## config.mk

```make
export PLATFORM = asap7
export DESIGN_NAME = modn_updown_counter
export DESIGN_NICKNAME = d
export VERILOG_FILES = /design/src/rtl/modn_updown_counter.sv
export SDC_FILE = /design/constraint.sdc
export NUM_CORES = 1
export LEC_CHECK = 0
export BUFFER_PORTS_ARGS = -buffer_cell BUFx3_ASAP7_75t_R
export CORE_UTILIZATION = 54
export CORNER = BC
export CTS_BUF_LIST = BUFx16f_ASAP7_75t_R
export DETAILED_ROUTE_END_ITERATION = 7
export PLACE_DENSITY_LB_ADDON = 0.1
export REMOVE_ABC_BUFFERS = 1
export SYNTH_ARGS = -nofsm -noshare
export SYNTH_HDL_FRONTEND = slang
export SYNTH_SLANG_ARGS = --single-unit
export TNS_END_PERCENT = 5
```

## constraint.sdc

```tcl
# times in ps, capacitances in fF
create_clock -name clk -period 275 [get_ports clk]
set_clock_uncertainty 5 [all_clocks]
set_input_delay 13.75 -clock clk [delete_from_list [all_inputs] [get_ports clk]]
set_output_delay 13.75 -clock clk [all_outputs]
set_load 2 [all_outputs]
```

## src/rtl/modn_updown_counter.sv

```systemverilog
// modn_updown_counter: runtime-programmable mod-N up/down counter.
// Counts within 0..mod-1 with a loadable modulus, direction control, enable,
// synchronous preset, combinational cascade carry (tc) and a registered wrap pulse.
// Optional feature: define MODN_CNT_SATURATE_EN to enable saturate mode (sat input);
// without it sat is ignored and sat_flag is tied low.
module modn_updown_counter #(
  parameter int unsigned WIDTH     = 8,
  parameter int unsigned N_DEFAULT = 12
) (
  input  logic             clk,
  input  logic             reset,
  input  logic             en,
  input  logic             up,
  input  logic             load,
  input  logic [WIDTH-1:0] load_val,
  input  logic             mod_wr,
  input  logic [WIDTH-1:0] mod_val,
  input  logic             sat,
  output logic [WIDTH-1:0] q,
  output logic [WIDTH-1:0] mod,
  output logic             tc,
  output logic             wrap,
  output logic             err,
  output logic             sat_flag
);

  logic [WIDTH-1:0] last;
  logic             at_top;
  logic             at_bottom;
  logic             at_term;
  logic             sat_mode;

  logic [WIDTH-1:0] q_next;
  logic [WIDTH-1:0] mod_next;
  logic             wrap_next;
  logic             err_next;
  logic             sat_set;
  logic             sat_clr;

  assign last      = mod - WIDTH'(1);
  assign at_top    = (q == last);
  assign at_bottom = (q == '0);
  assign at_term   = up ? at_top : at_bottom;

  // Carry for cascading: only meaningful when this stage is actually stepping.
  assign tc = en & ~reset & at_term;

`ifdef MODN_CNT_SATURATE_EN
  assign sat_mode = sat;
`else
  assign sat_mode = sat & 1'b0;
`endif

  // Next-state selection with priority mod_wr > load > en.
  always_comb begin
    q_next    = q;
    mod_next  = mod;
    wrap_next = 1'b0;
    err_next  = 1'b0;
    sat_set   = 1'b0;
    sat_clr   = 1'b0;
    if (mod_wr) begin
      if (mod_val < WIDTH'(2)) begin
        err_next = 1'b1;
      end else begin
        mod_next = mod_val;
        sat_clr  = 1'b1;
        if (q >= mod_val) begin
          q_next = '0;
        end
      end
    end else if (load) begin
      if (load_val < mod) begin
        q_next  = load_val;
        sat_clr = 1'b1;
      end else begin
        err_next = 1'b1;
      end
    end else if (en) begin
      if (at_term) begin
        if (sat_mode) begin
          sat_set = 1'b1;
        end else begin
          wrap_next = 1'b1;
          q_next    = up ? '0 : last;
        end
      end else begin
        q_next = up ? (q + WIDTH'(1)) : (q - WIDTH'(1));
      end
    end
  end

  // Count, modulus and single-cycle status pulses.
  always_ff @(posedge clk or posedge reset) begin
    if (reset) begin
      q    <= '0;
      mod  <= WIDTH'(N_DEFAULT);
      wrap <= 1'b0;
      err  <= 1'b0;
    end else begin
      q    <= q_next;
      mod  <= mod_next;
      wrap <= wrap_next;
      err  <= err_next;
    end
  end

`ifdef MODN_CNT_SATURATE_EN
  // Sticky saturation flag; a successful write clears it in preference to setting.
  always_ff @(posedge clk or posedge reset) begin
    if (reset) begin
      sat_flag <= 1'b0;
    end else if (sat_clr) begin
      sat_flag <= 1'b0;
    end else if (sat_set) begin
      sat_flag <= 1'b1;
    end
  end
`else
  logic unused_sat_ctl;
  assign unused_sat_ctl = sat_set | sat_clr;
  assign sat_flag       = unused_sat_ctl & 1'b0;
`endif

endmodule

```

==> results of run 1 <==
final timing paths:
path | end | startpoint | cells after the start
max | tc | mod[2]$_DFFE_PP1P_ | 8
min | wrap$_DFF_PP0_ | en | 3
max reg2reg | q[1]$_DFFE_PP0P_ | mod[2]$_DFFE_PP1P_ | 7
min reg2reg | mod[3]$_DFFE_PP1P_ | mod[3]$_DFFE_PP1P_ | 2
max in group asynchronous | mod[2]$_DFFE_PP1P_ | reset | 4
min in group asynchronous | err$_DFF_PP0_ | reset | 4
area by class of cell:
cell class | instances | area [µm²]
clock buffers | 3 | 0.9623
fillers | 291 | 14.48
inverters | 26 | 1.152
multi-input cells | 165 | 18.92
flip-flops and latches | 18 | 6.823
well taps | 52 | 1.516
tie cells | 19 | 0.8311
repair buffers | 71 | 6.109
registers in the layout (all words and copies together) (netlist names):
register,count
err,1
mod,8
q,8
wrap,1
cell usage after synthesis, drive strengths merged:
master     number
AND2           17
XOR2            3
AO221           3
AOI221          1
OR5             3
AO31            1
NAND2          14
OA222           1
AND4            4
AND3           11
FA              1
OA221           1
NAND3           2
DFFASRHQN      18
AO21           15
NOR2            5
TIEHI           1
OA21           18
OR3             6
OA22            5
BUF            18
OR4             6
AND5            4
INV            26
AO22            4
OA211           9
XNOR2          17
OAI21           4
AO32            3
OR2             4
TIELO           1
AOI22           1
OA31            1
AOI21           1
worst max-delay path: cells and delay by family (launching register included):
family | cells | cell delay [ps]
buffers and inverters | 1 | 14
XOR/XNOR | 2 | 49
flip-flops | 1 | 58
AND/OR/NAND/NOR | 5 | 112
power by group through the flow:
stage                     combinational [W]  sequential (W)  clock [W]
after CTS                          0.000429        0.000154   0.000139
after floorplan                    0.000303        0.000166          0
after global routing               0.000446        0.000156   0.000143
final                              0.000429        0.000154   0.000139
after global placement             0.000419        0.000155          0
after detailed placement           0.000421        0.000155          0
routing by layer:
layer / global-route usage / vias to the layer above / part of all wire
M3: 0.1864 / 150 / 0.49
M5: 0.02318 / 0 / 0.030
M2: 0.2077 / 1287 / 0.39
M6: 0 / 0 / 0
M7: 0 / - / 0
M4: 0.02502 / 25 / 0.089
M1: - / 931 / -
kinds of logic (layout without fill, tap and decap cells):
| logic type | Yosys count | count (layout) |
|---|---|---|
| compound gates | 68 | 68 |
| xor+xnor | 20 | 20 |
| fa+ha+maj | 1 | 1 |
| buf+inv | 44 | 100 |
| flops | 18 | 18 |
| other cells | 2 | 19 |
| simple gates | 76 | 76 |
through the flow:
stage	util	hold slack (ps)
5_1_grt	0.7150	3.742
2_1_floorplan	-	8.773
3_5_place_dp	0.6734	21.74
6_report	0.7150	3.918
3_3_place_gp	0.6734	21.97
4_1_cts	0.7135	0.1374
repair_timing:
action | in CTS | in global routing
endpoints found under the hold margin | 9 | 3
pin swaps | 0 | 2
endpoints found under the setup margin | 1 | 1
setup buffers | 4 | 0
hold buffers | 10 | 1
==> impl_metrics.ini, run 1 <==
[sta]
final_hold_viol_count = 0
maxSlewViolCount = 0
setup_viol = 1
max_freq_mhz = 3539
tightestPinTransition_ps = 68.87
fin_crit_sh = 1.028
min_period_ps = 282.6
rsz0062_at_grt = true
finalWorstSetupSlack_ps = -7.581
slew_headroom = 0.7848
tns_ps = -7.581

[min_path]
hold_path_class = input pin to register

[place]
numPortBuffers = 40
post-dp-hpwl_um = 495.3
pre_cts_slack_ps = 10.24
dp_cells = 336
dpl-instance-area_um2 = 34.20
gp_congestion = 0.5379

[setup_path]
reg2reg_slack_ps = 9
critPathSlowestCell = DFFASRHQNx1
critPathLaunchType = register
crit_type = register to output port
cp.required_ps = 256
critical_path.max_stage_delay_ps = 58
crit_path_end_kind = output port
path_max_fanout = 8
cp.arrival_ps = 264
path_cells = AND5x2, AND3x1, XNOR2x2, XNOR2x2, OR3x1, NAND2x1, AND3x1, BUFx3

[synth]
avgSynthCellArea_um2 = 0.1250
yosysTopAreaCell = DFFASRHQNx1
synth_compound_gate_area_share = 0.2822
ys_seq_area_frac = 0.2384
synth_comb_area_leader = compound AO/OA/AOI/OAI gates
synth_seq_cells = 18
synthAdderAreaFrac = 0.007132
ys.warnings.count = 1
synthCells = 229
synth-simple-area-share = 0.2588
syn-cell-area_um2 = 28.62
synth-xor-area-share = 0.1131
synth_top_area_frac = 0.2384
netlist-cell-type-count = 43
synth_area_leaders = DFFASRHQNx1, XNOR2x2, OA21x2

[route]
wl_m2_um = 247
antenna_left = 0
wl_um = 630
wire_per_inst_um = 1.780
drt_pass1_iterations = 4
m3_length_um = 306
m4_wirelength_um = 56
vias_per_cell = 6.760
num_vias = 2393
drc = 0
drt_first_iter_violations = 81

[floorplanning]
ios = 43
die_w_um = 9.280
rows = 26
fp.dieArea_um2 = 86.12
core_um2 = 50.80
die_h_um = 9.280
start_util = 0.5634

[power_and_ir_drop]
switching_share = 0.3634
power_density_nw_per_um2 = 19890
p_clk_frac = 0.192
p_total_w = 0.0007224
p_seq_frac = 0.213
comb_power_share = 0.594
p_sw_w = 0.0002626
vdd_drop_max_mv = 4.472
p_int_w = 0.0004599
leakage_nw = 21.80

[clock_network]
clk_latency_ps = 29
cts_max_path_buffers = 2
ctsResizeCount = 0
clock_sink_count = 18
htreeDepth = 1
cts_root_buf = BUFx16f
path_clk_slew_ps = 8
numCtsBuffers = 3
cts_tree = built

[global_route]
grt_max_degree = 20
grt_pass1_wl_um = 1024
grt_usage = 0.09136
grt_remaining_overflow = 0
grt_pass1_vias = 2270

[outcome]
status = finished with violations
violations = setup timing

[cells_and_area]
final_common_cell = BUFx3
final_cell_mix = BUFx3, INVx1, OA21x2, DFFASRHQNx1, TIEHIx1
fin_area_um2 = 36.32
syn2layout_area_growth_pct = 26.90
nets = 328
fin_cells = 354
layout-drive-gt1-share = 0.5199
diodes = 0

[flow_run]
maxCapViolCount = 0
(Power assumes the default switching activity.)
==> inputs of run 2 (changes only) <==
--- a/config.mk
+++ b/config.mk
@@ -5,6 +5,7 @@
 export SDC_FILE = /design/constraint.sdc
 export NUM_CORES = 1
 export LEC_CHECK = 0
+export ABC_AREA = 1
 export BUFFER_PORTS_ARGS = -buffer_cell BUFx3_ASAP7_75t_R
 export CORE_UTILIZATION = 54
 export CORNER = BC
==> constraint.sdc (replaced) <==
# times in ps, capacitances in fF
create_clock -name clk -period 275 [get_ports clk]
set_clock_uncertainty 5 [all_clocks]
set_input_delay 82.5 -clock clk [delete_from_list [all_inputs] [get_ports clk]]
set_output_delay 82.5 -clock clk [all_outputs]
set_load 2 [all_outputs]
==> impl_metrics.ini, run 2 <==
[global_route]
grt_remaining_overflow = 0
grt_max_degree = 19
grt_pass1_wl_um = 1172
grt_usage = 0.09523
grt_pass1_vias = 2499

[clock_network]
cts_max_path_buffers = 2
numCtsBuffers = 3
cts_hold_buf = 0
clock_sink_count = 18
cts_tree = built
cts_root_buf = BUFx16f
path_clk_slew_ps = 9
clk_latency_ps = 29
htreeDepth = 1

[synth]
netlist-cell-type-count = 36
synthAdderAreaFrac = 0.01837
synth-xor-area-share = 0.1044
synthCells = 272
synth-simple-area-share = 0.2693
avgSynthCellArea_um2 = 0.1196
synth_common_cells = OAI21x1, INVx1, NOR2x1
ys_seq_area_frac = 0.2097
syn-cell-area_um2 = 32.54
synth_area_leaders = DFFASRHQNx1, OAI21x1, NOR2x1
yosysMostFrequentCell = OAI21x1
synth_comb_area_leader = compound AO/OA/AOI/OAI gates
yosysTopAreaCell = DFFASRHQNx1
ys.flop_type = DFFASRHQNx1
synth_compound_gate_area_share = 0.2899
synth_top_area_frac = 0.2097
async_flop_share = 1.000
synth_seq_cells = 18
ys.warnings.count = 1

[power_and_ir_drop]
comb_power_share = 0.666
p_total_w = 0.0008521
switching_share = 0.4208
p_seq_frac = 0.164
leakage_nw = 24.10
p_clk_frac = 0.170
p_int_w = 0.0004935
p_sw_w = 0.0003586
vdd_drop_max_mv = 5.304
power_density_nw_per_um2 = 20340

[sta]
final_hold_viol_count = 0
slew_headroom = 0.7182
rsz0062_at_grt = true
min_period_ps = 316.8
tightestPinTransition_ps = 90.18
tns_ps = -41.75
fin_crit_sh = 1.152
finalWorstSetupSlack_ps = -41.75
max_freq_mhz = 3157
maxSlewViolCount = 0
setup_viol = 1
hold_slack_ps = 52.07

[min_path]
hold_path_class = register to register
hold_end = q[2]$_DFFE_PP0P_
hold_depth = 3
min_from = q[2]$_DFFE_PP0P_

[setup_path]
reg2reg_to = q[4]$_DFFE_PP0P_
reg2reg_from = mod[3]$_DFFE_PP1P_
crit_type = register to output port
cp.required_ps = 188
cp.arrival_ps = 229
critPathLaunchType = register
reg2reg_slack_ps = 23
crit_path_end_kind = output port
r2r_cells = 14
path_max_fanout = 4

[route]
drt_first_iter_violations = 20
num_vias = 2564
antenna_left = 0
wl_um = 706
drc = 0
vias_per_cell = 6.163
drt_pass1_iterations = 3
wire_per_inst_um = 1.697

[cells_and_area]
syn2layout_area_growth_pct = 28.72
fin_cells = 416
fin_area_um2 = 41.89
diodes = 0
layout-drive-gt1-share = 0.3861
nets = 385
top_regs = mod x8, q x8
final_cell_mix = BUFx3, OAI21x1, INVx1
final_common_cell = BUFx3

[place]
numPortBuffers = 40
gp_congestion = 0.5456
post-dp-hpwl_um = 586
dp_cells = 410
dpl-instance-area_um2 = 40.49

[floorplanning]
die_w_um = 9.762
fp.dieArea_um2 = 95.30
die_h_um = 9.762
start_util = 0.5575
rows = 28
core_um2 = 58.38
ios = 43

[outcome]
violations = setup timing
status = finished with violations

[flow_run]
maxCapViolCount = 0
==> run 2: power by group through the flow <==
stage          Combinational [W]  Sequential (W)  Clock (W)
2_1_floorplan           0.000395        0.000164          0
3_3_place_gp            0.000561        0.000140          0
3_5_place_dp            0.000564        0.000141          0
4_1_cts                 0.000568        0.000140   0.000145
5_1_grt                 0.000591        0.000141   0.000148
6_report                0.000567        0.000139   0.000145
==> run 2: logic make-up after synthesis <==
| group | count (synthesis) |
|---|---|
| AO/OA/AOI/OAI | 83 |
| flip-flops | 18 |
| other | 2 |
| XOR/XNOR | 21 |
| adder cells (fa/ha/maj) | 4 |
| buffers and inverters | 57 |
| AND/OR/NAND/NOR | 87 |
==> run 2: metrics by stage <==
step / util / setup slack, ps
floorplan: - / -75.66
global placement: 0.6936 / -9.569
global route: 0.7175 / -48.70
CTS: 0.7153 / -39.84
finish: 0.7175 / -41.75
detailed placement: 0.6936 / -9.804
==> run 2: final cells by class <==
class / instances / area (µm²)
clock inverters: 1 / 0.05832
inverters: 40 / 1.793
tie cells: 19 / 0.8311
fillers: 346 / 16.49
repair buffers: 84 / 7.465
multi-input cells: 195 / 22.32
flip-flops and latches: 18 / 6.823
well taps: 56 / 1.633
clock buffers: 3 / 0.9623
==> run 2: worst max path at each step <==
| stage | start | end | slack, ps | cells after the start |
|---|---|---|---|---|
| 2_1_floorplan | mod[0]$_DFFE_PP0P_ | tc | -76 | 10 |
| 3_3_place_gp | mod[2]$_DFFE_PP1P_ | tc | -10 | 11 |
| 3_5_place_dp | mod[2]$_DFFE_PP1P_ | tc | -10 | 11 |
| 4_1_cts | mod[0]$_DFFE_PP0P_ | tc | -40 | 11 |
| 5_1_grt | mod[2]$_DFFE_PP1P_ | tc | -49 | 12 |
| 6_report | mod[4]$_DFFE_PP0P_ | tc | -42 | 11 |
==> run 2: repair_timing <==
| action | 4_1_cts | 5_1_grt |
|---|---|---|
| resized for setup | 1 | 1 |
| pin swaps | 2 | 5 |
| gates cloned | 0 | 0 |
| setup buffers | 2 | 0 |
| endpoints found under the setup margin | 1 | 1 |
==> run 2: routing by layer <==
layer | track usage | vias to the layer above | wire [µm]
M7 | 0 | - | 0
M4 | 0.01561 | 24 | 71
M5 | 0.02595 | 0 | 20
M2 | 0.2267 | 1359 | 259
M6 | 0 | 0 | 0
M3 | 0.1922 | 151 | 354
M1 | - | 1030 | -
==> run 2: worst max-delay path: stages, from the launching register on <==
cell	delay [ps]
DFFASRHQNx1	43
NAND2x1	22
INVx1	22
NAND2x2	16
NAND2x1	11
AOI21x1	11
NOR2x1	9
NOR2x1	10
NAND2x1	8
OAI21x1	13
AND3x1	20
BUFx3	14
